### src/rtl/matmul_apb_pkg.sv
// Shared types for the matmul APB requester: FSM state encoding and the latched command.
package matmul_apb_pkg;

    localparam int APB_BUS_WIDTH  = 32;
    localparam int APB_ADDR_WIDTH = 16;
    localparam int STRB_WIDTH     = APB_BUS_WIDTH / 8;

    typedef enum logic [1:0] {
        IDLE,
        SETUP,
        ACCESS,
        RESP
    } state_t;

    typedef struct packed {
        logic                      write;
        logic [APB_ADDR_WIDTH-1:0] addr;
        logic [APB_BUS_WIDTH-1:0]  wdata;
        logic [STRB_WIDTH-1:0]     strb;
    } apb_cmd_t;

endpackage

### src/rtl/matmul_apb_watchdog.sv
// ACCESS-phase watchdog for the matmul APB requester; only instantiated when
// MATMUL_APB_TIMEOUT_EN is defined.
module matmul_apb_watchdog #(
    parameter int TIMEOUT_CYCLES = 64
) (
    input  logic clk_i,
    input  logic rst_ni,
    input  logic clear_i,
    input  logic count_i,
    output logic expired_o
);

    localparam int CW = $clog2(TIMEOUT_CYCLES + 1);

    logic [CW-1:0] count_q, count_d;

    // Fires in the cycle that would be the TIMEOUT_CYCLES-th stalled ACCESS cycle.
    assign expired_o = count_i && (count_q == CW'(TIMEOUT_CYCLES - 1));

    always_comb begin
        // NOTE: every always_comb output gets a default first so no latch is inferred.
        count_d = count_q;
        if (clear_i) begin
            count_d = '0;
        end else if (count_i && !expired_o) begin
            count_d = count_q + 1'b1;
        end
    end

    // NOTE: sequential state uses non-blocking assignments only.
    always_ff @(posedge clk_i or negedge rst_ni) begin
        if (!rst_ni) begin
            count_q <= '0;
        end else begin
            count_q <= count_d;
        end
    end

endmodule

### src/rtl/matmul_apb_requester.sv
// APB initiator for the matmul completer: one valid/ready command in, one response out.
// Optional ACCESS watchdog enabled by defining MATMUL_APB_TIMEOUT_EN.
module matmul_apb_requester
    import matmul_apb_pkg::*;
#(
    parameter int DATA_WIDTH     = 16,
    parameter int BUS_WIDTH      = APB_BUS_WIDTH,
    parameter int ADDR_WIDTH     = APB_ADDR_WIDTH,
    parameter int MAX_DIM        = BUS_WIDTH / DATA_WIDTH,
    parameter int CNT_WIDTH      = 16,
    parameter int TIMEOUT_CYCLES = 64
) (
    input  logic                   clk_i,
    input  logic                   rst_ni,
    input  logic                   cmd_valid_i,
    output logic                   cmd_ready_o,
    input  logic                   cmd_write_i,
    input  logic [ADDR_WIDTH-1:0]  cmd_addr_i,
    input  logic [BUS_WIDTH-1:0]   cmd_wdata_i,
    input  logic [BUS_WIDTH/8-1:0] cmd_strb_i,
    output logic                   rsp_valid_o,
    input  logic                   rsp_ready_i,
    output logic                   rsp_write_o,
    output logic [BUS_WIDTH-1:0]   rsp_rdata_o,
    output logic                   rsp_err_o,
    output logic                   psel_o,
    output logic                   penable_o,
    output logic                   pwrite_o,
    output logic [ADDR_WIDTH-1:0]  paddr_o,
    output logic [BUS_WIDTH-1:0]   pwdata_o,
    output logic [BUS_WIDTH/8-1:0] pstrb_o,
    input  logic                   pready_i,
    input  logic [BUS_WIDTH-1:0]   prdata_i,
    output logic [CNT_WIDTH-1:0]   rd_count_o,
    output logic [CNT_WIDTH-1:0]   wr_count_o
);

    if (MAX_DIM * DATA_WIDTH > BUS_WIDTH || TIMEOUT_CYCLES < 1) begin : g_bad_cfg
        $error("matmul_apb_requester: inconsistent parameter set");
    end

    state_t               state_q, state_d;
    apb_cmd_t             cmd_q, cmd_d;
    logic                 psel_q, psel_d;
    logic                 penable_q, penable_d;
    logic                 rsp_valid_q, rsp_valid_d;
    logic                 rsp_write_q, rsp_write_d;
    logic [BUS_WIDTH-1:0] rsp_rdata_q, rsp_rdata_d;
    logic                 rsp_err_q, rsp_err_d;
    logic [CNT_WIDTH-1:0] rd_count_q, rd_count_d;
    logic [CNT_WIDTH-1:0] wr_count_q, wr_count_d;
    logic                 cmd_accept;
    logic                 timeout_hit;

`ifdef MATMUL_APB_TIMEOUT_EN
    logic wd_expired;

    matmul_apb_watchdog #(
        .TIMEOUT_CYCLES(TIMEOUT_CYCLES)
    ) u_watchdog (
        .clk_i    (clk_i),
        .rst_ni   (rst_ni),
        .clear_i  (state_q == SETUP),
        .count_i  ((state_q == ACCESS) && !pready_i),
        .expired_o(wd_expired)
    );

    assign timeout_hit = wd_expired;
`else
    assign timeout_hit = 1'b0;
`endif

    // Draining a response frees the requester in the same cycle, allowing back-to-back accepts.
    assign cmd_ready_o = (state_q == IDLE) || ((state_q == RESP) && rsp_ready_i);
    assign cmd_accept  = cmd_valid_i && cmd_ready_o;

    always_comb begin
        state_d     = state_q;
        cmd_d       = cmd_q;
        psel_d      = psel_q;
        penable_d   = penable_q;
        rsp_valid_d = rsp_valid_q;
        rsp_write_d = rsp_write_q;
        rsp_rdata_d = rsp_rdata_q;
        rsp_err_d   = rsp_err_q;
        rd_count_d  = rd_count_q;
        wr_count_d  = wr_count_q;

        // Reads never present write data or strobes on the bus.
        if (cmd_accept) begin
            cmd_d.write = cmd_write_i;
            cmd_d.addr  = cmd_addr_i;
            cmd_d.wdata = cmd_write_i ? cmd_wdata_i : '0;
            cmd_d.strb  = cmd_write_i ? cmd_strb_i : '0;
        end

        unique case (state_q)
            IDLE: begin
                if (cmd_accept) begin
                    state_d = SETUP;
                    psel_d  = 1'b1;
                end
            end
            SETUP: begin
                state_d   = ACCESS;
                penable_d = 1'b1;
            end
            ACCESS: begin
                if (pready_i) begin
                    state_d     = RESP;
                    psel_d      = 1'b0;
                    penable_d   = 1'b0;
                    rsp_valid_d = 1'b1;
                    rsp_write_d = cmd_q.write;
                    rsp_rdata_d = cmd_q.write ? '0 : prdata_i;
                    rsp_err_d   = 1'b0;
                    if (cmd_q.write) begin
                        wr_count_d = wr_count_q + 1'b1;
                    end else begin
                        rd_count_d = rd_count_q + 1'b1;
                    end
                end else if (timeout_hit) begin
                    state_d     = RESP;
                    psel_d      = 1'b0;
                    penable_d   = 1'b0;
                    rsp_valid_d = 1'b1;
                    rsp_write_d = cmd_q.write;
                    rsp_rdata_d = '0;
                    rsp_err_d   = 1'b1;
                end
            end
            RESP: begin
                if (rsp_ready_i) begin
                    rsp_valid_d = 1'b0;
                    if (cmd_accept) begin
                        state_d = SETUP;
                        psel_d  = 1'b1;
                    end else begin
                        state_d = IDLE;
                    end
                end
            end
            default: begin
                state_d = IDLE;
            end
        endcase
    end

    always_ff @(posedge clk_i or negedge rst_ni) begin
        if (!rst_ni) begin
            state_q     <= IDLE;
            cmd_q       <= '0;
            psel_q      <= 1'b0;
            penable_q   <= 1'b0;
            rsp_valid_q <= 1'b0;
            rsp_write_q <= 1'b0;
            rsp_rdata_q <= '0;
            rsp_err_q   <= 1'b0;
            rd_count_q  <= '0;
            wr_count_q  <= '0;
        end else begin
            state_q     <= state_d;
            cmd_q       <= cmd_d;
            psel_q      <= psel_d;
            penable_q   <= penable_d;
            rsp_valid_q <= rsp_valid_d;
            rsp_write_q <= rsp_write_d;
            rsp_rdata_q <= rsp_rdata_d;
            rsp_err_q   <= rsp_err_d;
            rd_count_q  <= rd_count_d;
            wr_count_q  <= wr_count_d;
        end
    end

    assign psel_o      = psel_q;
    assign penable_o   = penable_q;
    assign pwrite_o    = cmd_q.write;
    assign paddr_o     = cmd_q.addr;
    assign pwdata_o    = cmd_q.wdata;
    assign pstrb_o     = cmd_q.strb;
    assign rsp_valid_o = rsp_valid_q;
    assign rsp_write_o = rsp_write_q;
    assign rsp_rdata_o = rsp_rdata_q;
    assign rsp_err_o   = rsp_err_q;
    assign rd_count_o  = rd_count_q;
    assign wr_count_o  = wr_count_q;

endmodule

### config.mk
export PLATFORM = asap7
export DESIGN_NAME = matmul_apb_requester
export DESIGN_NICKNAME = d
export VERILOG_FILES = /design/src/rtl/matmul_apb_pkg.sv /design/src/rtl/matmul_apb_watchdog.sv /design/src/rtl/matmul_apb_requester.sv
export SDC_FILE = /design/constraint.sdc
export NUM_CORES = 1
export LEC_CHECK = 0
export BUFFER_PORTS_ARGS = -buffer_cell BUFx2_ASAP7_75t_R
export CAP_MARGIN = 20
export CORE_MARGIN = 1
export CORE_UTILIZATION = 38
export CORNER = TC
export DETAILED_ROUTE_END_ITERATION = 12
export PLACE_DENSITY = 0.62
export SLEW_MARGIN = 15
export SYNTH_ARGS = -nofsm -noshare
export SYNTH_HDL_FRONTEND = slang
export SYNTH_SLANG_ARGS = --single-unit
### constraint.sdc
# times in ps, capacitances in fF
create_clock -name clk_i -period 330 [get_ports clk_i]
set_clock_uncertainty 10 [all_clocks]
set_input_delay 49.5 -clock clk_i [delete_from_list [all_inputs] [get_ports clk_i]]
set_output_delay 49.5 -clock clk_i [all_outputs]
set_load 5 [all_outputs]
==> summary.txt, run 1 <==
Status
  – Status: finished, final reports clean

Logic synthesis
  – Synth warnings: 1
  – Unique masters post-synth: 26
  – Post-synthesis async set-or-reset flop share: 100%
  – Post-synthesis register bit count: 123
  – Post-synth top cells: INVx1, DFFASRHQNx1, AO21x1
  – Syn Inst Count: 562
  – Cell taking the most area after synthesis: DFFASRHQNx1
  – Dominant synthesized flop cell: DFFASRHQNx1
  – Syn Std Cell Area: 85.0 sq um
  – Share of Yosys cell area claimed by the top area cell type: 54.9%
  – Synth top area cells: DFFASRHQNx1, OA211x2, INVx1
  – Register area share after synthesis: 54.9%
  – Count leader, synth: INVx1
  – Avg Inst Size Synth: 0.151 sq um

Global routing
  – Grt M2 use: 19.2%
  – Vias in the first global route: 6198
  – Routing usage on M4: 5.29%
  – First-pass GRT wire length: 3120 um
  – M3 Usage GRT: 15.0%
  – GRT busiest layer: M2
  – Largest net degree at the start of global routing: 52
  – GR Overflow Total: 0
  – Total track usage: 8.41%

Die
  – Core area: 221 sq um
  – Chip width: 17.0 um
  – Initial core utilization: 38.4%
  – Row count: 55
  – Ports: 213
  – Die Ht: 17.0 um
  – Die area: 287 sq um

Power
  – VDD IR max: 5.64 mV
  – Total power: 2.30 mW
  – Pwr per Cell Area: 19400 nW/um^2
  – Static Leak: 83.2 nW

Layout
  – Synthesis-to-layout area growth: 40.0%
  – Fraction of layout cells with a size suffix above 1: 46.2%
  – Ant. Diodes: 0
  – Finished Core Util: 53.8%
  – NumNets Final: 1058

Route
  – DRC violation count after routing: 0
  – DR pass1 iterations: 3
  – Via count: 6733
  – Antenna viol nets, final: 0
  – Post-DR wirelength/cell: 1.83 um
  – DRT iter0 DRCs: 123
  – Vias per cell: 6.18
  – Final Routed Wirelength: 1990 um

Clock network
  – H-tree levels: 4
  – Max Root-Sink Buffers: 2
  – CTS tree: done
  – CTS Sinks: 123
  – Clock-pin slew on the worst setup and hold paths: 14 ps
  – Worst skew pair latency: 82 ps
  – Root buffer cell: BUFx4
  – CTS Buf Count: 17

Critical path
  – Startpoint types: register
  – Cells on worst reg2reg path: 6
  – Worst Setup End Kind: output port
  – CP max FO: 4
  – Critical Path RT: 271 ps
  – Critical path type: register to output port
  – Worst EP arrival: 255 ps

Worst hold path
  – Hold crit path type: input pin to register
  – Hold path cells: 4

Place
  – RePlAce Congestion: 0.521
  – DPL Wire Length: 1400 um
  – PortBufs: 211

Timing
  – Final setup viols: 0
  – RSZ-0062 raised after global routing: false
  – Worst Max-Slew Pin Slew: 124 ps
  – Crit path time final: 315 ps
  – Final hold vios: 0
  – F_max: 3180 MHz
  – Fin. max-slew vios: 0
  – Rel. slew slack: 61.4%
  – Setup TNS: 0 ps
  – WHS: 7.08 ps
  – Final Cycle Share: 95.4%

Flow run
  – Max-cap violation count: 0
-- power by group --
| part | leakage, nW | internal, mW | switching (mW) |
|---|---|---|---|
| combinational | 55.0 | 0.416 | 0.672 |
| clock | 7.55 | 0.295 | 0.185 |
| sequential | 20.6 | 0.655 | 0.0817 |
-- per-stage QoR --
step                std cells  cell area [sq um]  worst slack (ps)
global placement          983                108              39.5
detailed placement        983                108              37.3
global route             1090                119              1.82
CTS                      1087                119              2.77
floorplan                 684               90.3              29.0
finish                   1090                119              15.2
-- metal layers --
metal  routed length, um  vias to the layer above
M4                   311                      109
M7                     0                        -
M2                   732                     3637
M1                     -                     2506
M5                    85                        0
M3                   865                      481
M6                     0                        0
-- flip-flops by register name, summed over array words and instances (netlist names) --
name and flops:
pstrb_o 4, rsp_valid_o 1, pwdata_o 32, rsp_write_o 1
state_q 2, rd_count_o 16, paddr_o 16, rsp_rdata_o 32
penable_o 1, psel_o 1, wr_count_o 16, pwrite_o 1
-- final timing paths --
path,to,slack (ps),from
min in group asynchronous,rsp_valid_o,10,rst_ni
setup / recovery,cmd_ready_o,15,state_q[0]
max in group asynchronous,rsp_rdata_o[4],242,rst_ni
hold reg to reg,paddr_o[13],48,paddr_o[13]
hold / removal,rsp_valid_o,7,rsp_ready_i
setup reg to reg,rd_count_o[12],19,state_q[0]
-- critical path: stages, from the launching register on --
cell and delay (ps):
DFFASRHQNx1 61, INVx1 17, BUFx3 23, AND3x4 28
NOR2x2 10, INVx1 10, BUFx3 23
-- area by class of cell --
cell class              count  area [sq um]
repair buffers            305          23.1
clock buffers              24          4.61
clock inverters             7         0.627
multi-input cells         270          29.8
flip-flops and latches    123          46.6
tie cells                 124          5.42
well taps                 110          3.21
inverters                 127          5.55
fillers                  1183           102
-- kinds of logic (layout without fill, tap and decap cells) --
family                    after synthesis  in the layout  share of synthesized area [%]
and+or+nand+nor                        89             89                           9.64
DFF                                   123            123                           54.9
other                                   2            124                          0.103
xor gates and xnor gates               27             27                           5.35
buffers and inverters                 167            463                           10.2
AOI/OAI and AO/OA                     154            154                           19.9
-- what timing repair did --
item / in CTS / in global routing
endpoints found under the hold margin: 64 / 0
cloned: 0 / 0
setup buffers: 3 / 3
gates resized for setup: 4 / 1
hold buffers: 70 / 0
endpoints found under the setup margin: 1 / 1
-- cells in the final DEF (no fill, tap or decap), drive strengths merged --
cell type  synthesis  routed
AND4               1       1
NOR2               1       1
TIELO              1       1
AOI221             1       1
OR5                6       6
AND3               2       2
AND2              42      42
AOI21              3       3
OAI21              5       5
OR2                5       5
INV              127     134
OA211             53      53
OA21               3       3
BUF               40     329
NAND2              1       1
DFFASRHQN        123     123
AOI22              1       1
AO21              56      56
XNOR2             27      27
AO22              32      32
TIEHI              1     123
OR3               16      16
OR4               15      15
Note: power is estimated with default switching activity, not from simulation.
==> run 2: changes to the inputs <==
- CORE_UTILIZATION: 38 -> 45
- PLACE_DENSITY: 0.62 -> 0.71
==> run 2 against run 1 <==
Fmax fell by 0.44%; clock power fell by 3%; total power fell by 1.4%; final cell count fell by 1.5%; sequential cell count did not move; largest power group unchanged.
==> summary.txt, run 2 (synthesized netlist as in run 1, its figures left out) <==
Status
  – Status: finished, final reports clean

Layout
  – Area of the multi-input gates: 29.6 sq um (-0.73%)
  – NumNets Final: 1052 (-0.57%)
  – Synthesis-to-layout area growth: 38.3%
  – Commonest non-fill, non-tap cells in the layout: BUFx2, INVx1, DFFASRHQNx1, TIEHIx1, AO21x1
  – Register area: 46.6 sq um (unchanged)
  – Fillers: 1012 (-14%)
  – Most common cell after layout, fill and taps aside: BUFx2
  – Final Cell Area: 118 sq um (-1.2%)
  – Fraction of layout cells with a size suffix above 1: 45.9% (-0.33 points)
  – Ant. Diodes: 0 (unchanged)

Place
  – DPL Wire Length: 1340 um (-4.4%)
  – Post-DP Area: 107 sq um (-0.73%)
  – PortBufs: 211 (unchanged)
  – RePlAce Congestion: 0.547 (+5.0%)

Die
  – Chip width: 15.7 um (-7.1%)
  – Row count: 50 (-9.1%)
  – Core area: 184 sq um (-17%)
  – Ports: 213 (unchanged)
  – Die Ht: 15.7 um (-7.1%)
  – Die area: 248 sq um (-14%)
  – Initial core utilization: 46.1% (+7.7 points)

Timing
  – Worst Max-Slew Pin Slew: 173 ps (+49.0 ps)
  – Rel. slew slack: 46.1% (-15 points)
  – Final hold vios: 0 (unchanged)
  – Fin. max-slew vios: 0 (unchanged)
  – F_max: 3160 MHz (-0.44%)
  – Crit path time final: 316 ps (+1.40 ps)
  – Final Cycle Share: 95.8% (+0.42 points)
  – Final setup viols: 0 (unchanged)
  – Setup TNS: 0 ps (unchanged)
  – RSZ-0062 raised after global routing: false

Global routing
  – First-pass GRT wire length: 3110 um (-0.32%)
  – Total track usage: 9.69% (+1.3 points)
  – Vias in the first global route: 6331 (+2.1%)
  – Largest net degree at the start of global routing: 71 (+37%)
  – GR Overflow Total: 0 (unchanged)

Clock network
  – Max Root-Sink Buffers: 2 (unchanged)
  – CTS Buf Count: 17 (unchanged)
  – CTS Sinks: 123 (unchanged)
  – Root buffer cell: BUFx4
  – Worst skew pair latency: 82 ps (about the same)
  – Clock-pin slew on the worst setup and hold paths: 14 ps (about the same)
  – H-tree levels: 4 (unchanged)
  – CTS tree: done

Power
  – Static Leak: 81.3 nW (-2.3%)
  – VDD IR max: 5.41 mV (-4.1%)
  – Pwr per Cell Area: 19300 nW/um^2 (-0.20%)

Critical path
  – Cells on worst reg2reg path: 5 (-1)
  – Worst Setup End Kind: output port
  – Reg2reg end: rd_count_o[12]
  – Startpoint types: register
  – Critical path's slowest cell: DFFASRHQNx1
  – CP max FO: 4 (unchanged)
  – R2R setup slack: 23 ps (+4 ps)
  – Critical path type: register to output port
  – Slowest stage delay, CP: 66 ps (+6 ps)
  – Worst EP arrival: 257 ps (about the same)
  – Crit-path cells: BUFx3 > AND2x2 > NOR2x1 > INVx1 > BUFx2
  – Critical Path RT: 271 ps (about the same)
  – R2R Path Start: state_q[0]

Route
  – DRC violation count after routing: 0 (unchanged)
  – Final Routed Wirelength: 1950 um (-2.3%)
  – Antenna viol nets, final: 0 (unchanged)
  – Via count: 6667 (-0.98%)
  – Post-DR wirelength/cell: 1.81 um (-0.85%)
  – DRT iter0 DRCs: 146 (+19%)
  – DR pass1 iterations: 4 (+1)
  – Vias per cell: 6.21 (+0.49%)

Flow run
  – Max-cap violation count: 0 (unchanged)

Worst hold path
  – Hold crit path type: input pin to asynchronous set/reset pin
-- run 2: metal layers --
layer / GRT usage, % / wire length, um / vias to the layer above
M3: 17.8 / 869 / 480
M6: 0 / 0 / 0
M4: 4.85 / 281 / 114
M7: 0 / 0 / -
M1: - / - / 2494
M5: 3.44 / 98 / 0
M2: 22.0 / 698 / 3579
-- run 2: how the worst max path moves through the flow --
stage	startpoint	end	slack (ps)	cells past startpoint
2_1_floorplan	state_q[1]	cmd_ready_o	29	6
3_3_place_gp	state_q[0]	pwdata_o[12]	23	5
3_5_place_dp	state_q[0]	pwdata_o[19]	19	5
4_1_cts	state_q[0]	cmd_ready_o	2	5
5_1_grt	state_q[0]	cmd_ready_o	0.8	5
6_report	state_q[0]	cmd_ready_o	14	5
-- run 2: repair_timing --
action                                  in CTS  in global routing
hold buffers                                69                  0
pin swaps                                    0                  0
setup buffers                                2                  2
gates resized for setup                      2                  0
endpoints found under the hold margin      159                  0
endpoints found under the setup margin       1                  1
-- run 2: layout make-up --
cell class | count | share of cell area (%)
Clock inverter | 9 | 0.595
Sequential cell | 123 | 39.7
Tie cell | 124 | 4.61
Tap cell | 100 | 2.48
Inverter | 127 | 4.74
Timing Repair Buffer | 299 | 19.0
Multi-Input combinational cell | 270 | 25.2
Clock buffer | 22 | 3.71
-- run 2: power by group --
group | leakage (nW) | switching (mW) | internal [mW]
clock | 7.26 | 0.182 | 0.282
combinational | 53.4 | 0.668 | 0.401
sequential | 20.6 | 0.0829 | 0.655
total | 81.3 | 0.933 | 1.34
-- run 2: critical path, delay by kind of cell (launching register included) --
family / cells / cell delay [ps]
buf+inv: 3 / 67
flops: 1 / 66
simple gates: 2 / 41
-- run 2: metrics by stage --
stage,util (%),hold slack [ps],worst slack [ps],std cells,total power [mW]
5_1_grt,63.7,2.85,0.776,1074,2.35
6_report,63.7,2.66,13.8,1074,2.27
2_1_floorplan,-,18.3,29.0,684,1.50
3_3_place_gp,58.1,48.1,23.1,970,1.78
3_5_place_dp,58.1,49.0,18.8,970,1.79
4_1_cts,63.6,4.84,2.20,1072,2.27
==> run 3: changes to the inputs <==
- CORE_UTILIZATION: 45 -> 49
- PLACE_DENSITY: 0.71 -> 0.77
==> run 3 against run 2 <==
Critical path depth unchanged; critical path type unchanged; utilization up 5.5 points; combinational power about the same; global-route usage up 1.0 points; largest cell class unchanged.
==> summary.txt, run 3 (synthesized netlist as in run 1, its figures left out) <==
Status
  – Status: finished, final reports clean

Power
  – Static Leak: 81.7 nW (+0.43%)
  – VDD IR max: 5.40 mV (-0.26%)
  – Total power: 2.28 mW (+0.12%)
  – Pwr per Cell Area: 19300 nW/um^2 (about the same)

Timing
  – RSZ-0062 raised after global routing: false
  – Rel. slew slack: 42.2% (-3.8 points)
  – Fin. max-slew vios: 0 (unchanged)
  – WHS: 5.38 ps (+2.72 ps)
  – Final hold vios: 0 (unchanged)
  – Setup TNS: 0 ps (unchanged)
  – Worst Max-Slew Pin Slew: 185 ps (+12.3 ps)
  – Final setup viols: 0 (unchanged)
  – F_max: 3170 MHz (+0.20%)
  – Crit path time final: 316 ps (-0.623 ps)
  – Final Cycle Share: 95.6% (-0.19 points)

Critical path
  – Cells on worst reg2reg path: 4 (-1)
  – Worst EP arrival: 256 ps (about the same)
  – Reg2reg end: wr_count_o[15]
  – Worst Setup End Kind: output port
  – CP dominant cell by count: BUFx3
  – R2R Path Start: wr_count_o[0]
  – Startpoint types: register
  – Delay-heaviest family, CP: flip-flops
  – Critical path type: register to output port
  – Critical Path RT: 271 ps (about the same)
  – Slowest stage delay, CP: 66 ps (about the same)
  – R2R setup slack: 22 ps (about the same)
  – Critical path's slowest cell: DFFASRHQNx1
  – Crit-path cells: BUFx3 > AND2x2 > NOR2x1 > INVx1 > BUFx3
  – Buf+Inv Stages, Crit Path: 3 (unchanged)
  – CP max FO: 4 (unchanged)

Route
  – Vias per cell: 6.32 (+1.8%)
  – Antenna viol nets, final: 0 (unchanged)
  – Via count: 6782 (+1.7%)
  – DRT iter0 DRCs: 254 (+74%)
  – DRC violation count after routing: 0 (unchanged)
  – DR pass1 iterations: 4 (unchanged)
  – Final Routed Wirelength: 2000 um (+2.4%)
  – Post-DR wirelength/cell: 1.86 um (+2.5%)

Clock network
  – CTS Sinks: 123 (unchanged)
  – H-tree levels: 4 (unchanged)
  – Max Root-Sink Buffers: 2 (unchanged)
  – CTS Buf Count: 17 (unchanged)
  – CTS tree: done
  – Clock-pin slew on the worst setup and hold paths: 15 ps (about the same)
  – Worst skew pair latency: 86 ps (+4 ps)
  – Root buffer cell: BUFx4

Layout
  – Most common cell after layout, fill and taps aside: BUFx2
  – Finished Core Util: 69.2% (+5.5 points)
  – Ant. Diodes: 0 (unchanged)
  – Register area: 46.6 sq um (unchanged)
  – Commonest non-fill, non-tap cells in the layout: BUFx2, INVx1, DFFASRHQNx1, TIEHIx1, AO21x1
  – Fillers: 850 (-16%)
  – Synthesis-to-layout area growth: 38.6%
  – Area of the multi-input gates: 29.7 sq um (+0.34%)
  – Fraction of layout cells with a size suffix above 1: 46.1% (+0.17 points)
  – NumNets Final: 1054 (+0.19%)

Place
  – RePlAce Congestion: 0.583 (+6.5%)
  – DPL Wire Length: 1350 um (+0.49%)
  – PortBufs: 211 (unchanged)

Die
  – Chip width: 15.2 um (-3.6%)
  – Core area: 170 sq um (-7.8%)
  – Die Ht: 15.2 um (-3.6%)
  – Row count: 48 (-4.0%)
  – Initial core utilization: 50.0% (+3.9 points)
  – Die area: 230 sq um (-7.1%)
  – Ports: 213 (unchanged)

Global routing
  – First-pass GRT wire length: 3150 um (+1.4%)
  – Largest net degree at the start of global routing: 56 (-21%)
  – Vias in the first global route: 6221 (-1.7%)
  – Total track usage: 10.7% (+1.0 points)
  – GR Overflow Total: 0 (unchanged)

Worst hold path
  – WHS Endpoint: paddr_o[15]
  – Hold_sp: cmd_addr_i[15]
  – Hold crit path type: input pin to register
  – Hold path cells: 3

Flow run
  – Max-cap violation count: 0 (unchanged)
-- run 3: how the worst max path moves through the flow --
| stage | start | end | slack (ps) | cells past startpoint |
|---|---|---|---|---|
| 2_1_floorplan | state_q[1] | cmd_ready_o | 29 | 6 |
| 3_3_place_gp | state_q[0] | paddr_o[15] | 24 | 5 |
| 3_5_place_dp | state_q[0] | pwdata_o[0] | 18 | 5 |
| 4_1_cts | state_q[0] | cmd_ready_o | 3 | 5 |
| 5_1_grt | state_q[0] | cmd_ready_o | 2 | 5 |
| 6_report | state_q[0] | cmd_ready_o | 14 | 5 |
-- run 3: metrics by stage --
stage,setup WS [ps],cells,area [sq um]
CTS,3.02,1069,117
floorplan,29.0,684,90.3
detailed placement,18.0,965,107
global route,2.33,1073,118
global placement,24.2,965,107
finish,14.4,1073,118
-- run 3: worst min-delay path, stage by stage --
cell and delay (ps):
BUFx2 13, OA211x2 22, AO21x1 14
-- run 3: final cells by class --
type                       instances  area share [%]
clock inverter                    12           0.904
tie                              124            4.61
timing repair buffer             301            19.2
inverter                         127            4.73
tap                               96            2.38
sequential                       123            39.6
multi-input combinational        270            25.2
clock buffer                      20            3.36
-- run 3: per-layer routing --
layer	GRT usage, %	wire [um]	share of wire (%)	up-vias
M1	-	-	-	2496
M2	24.2	668	33	3606
M3	19.5	914	46	570
M4	5.61	313	16	110
M5	3.86	99	5.0	0
M6	0	0	0	0
M7	0	0	0	-
-- run 3: what timing repair did --
item	in CTS	in global routing
pin swaps	0	0
hold buffers	70	1
endpoints found under the setup margin	1	1
gates resized for setup	2	2
setup buffers	2	3
hold endpoints to repair	77	1
-- run 3: power by group --
part	total, mW	leakage (nW)	switching [mW]	internal, mW
sequential	0.738	20.6	0.0834	0.655
combinational	1.08	53.9	0.671	0.405
clock	0.461	7.14	0.197	0.265
total	2.28	81.7	0.951	1.32
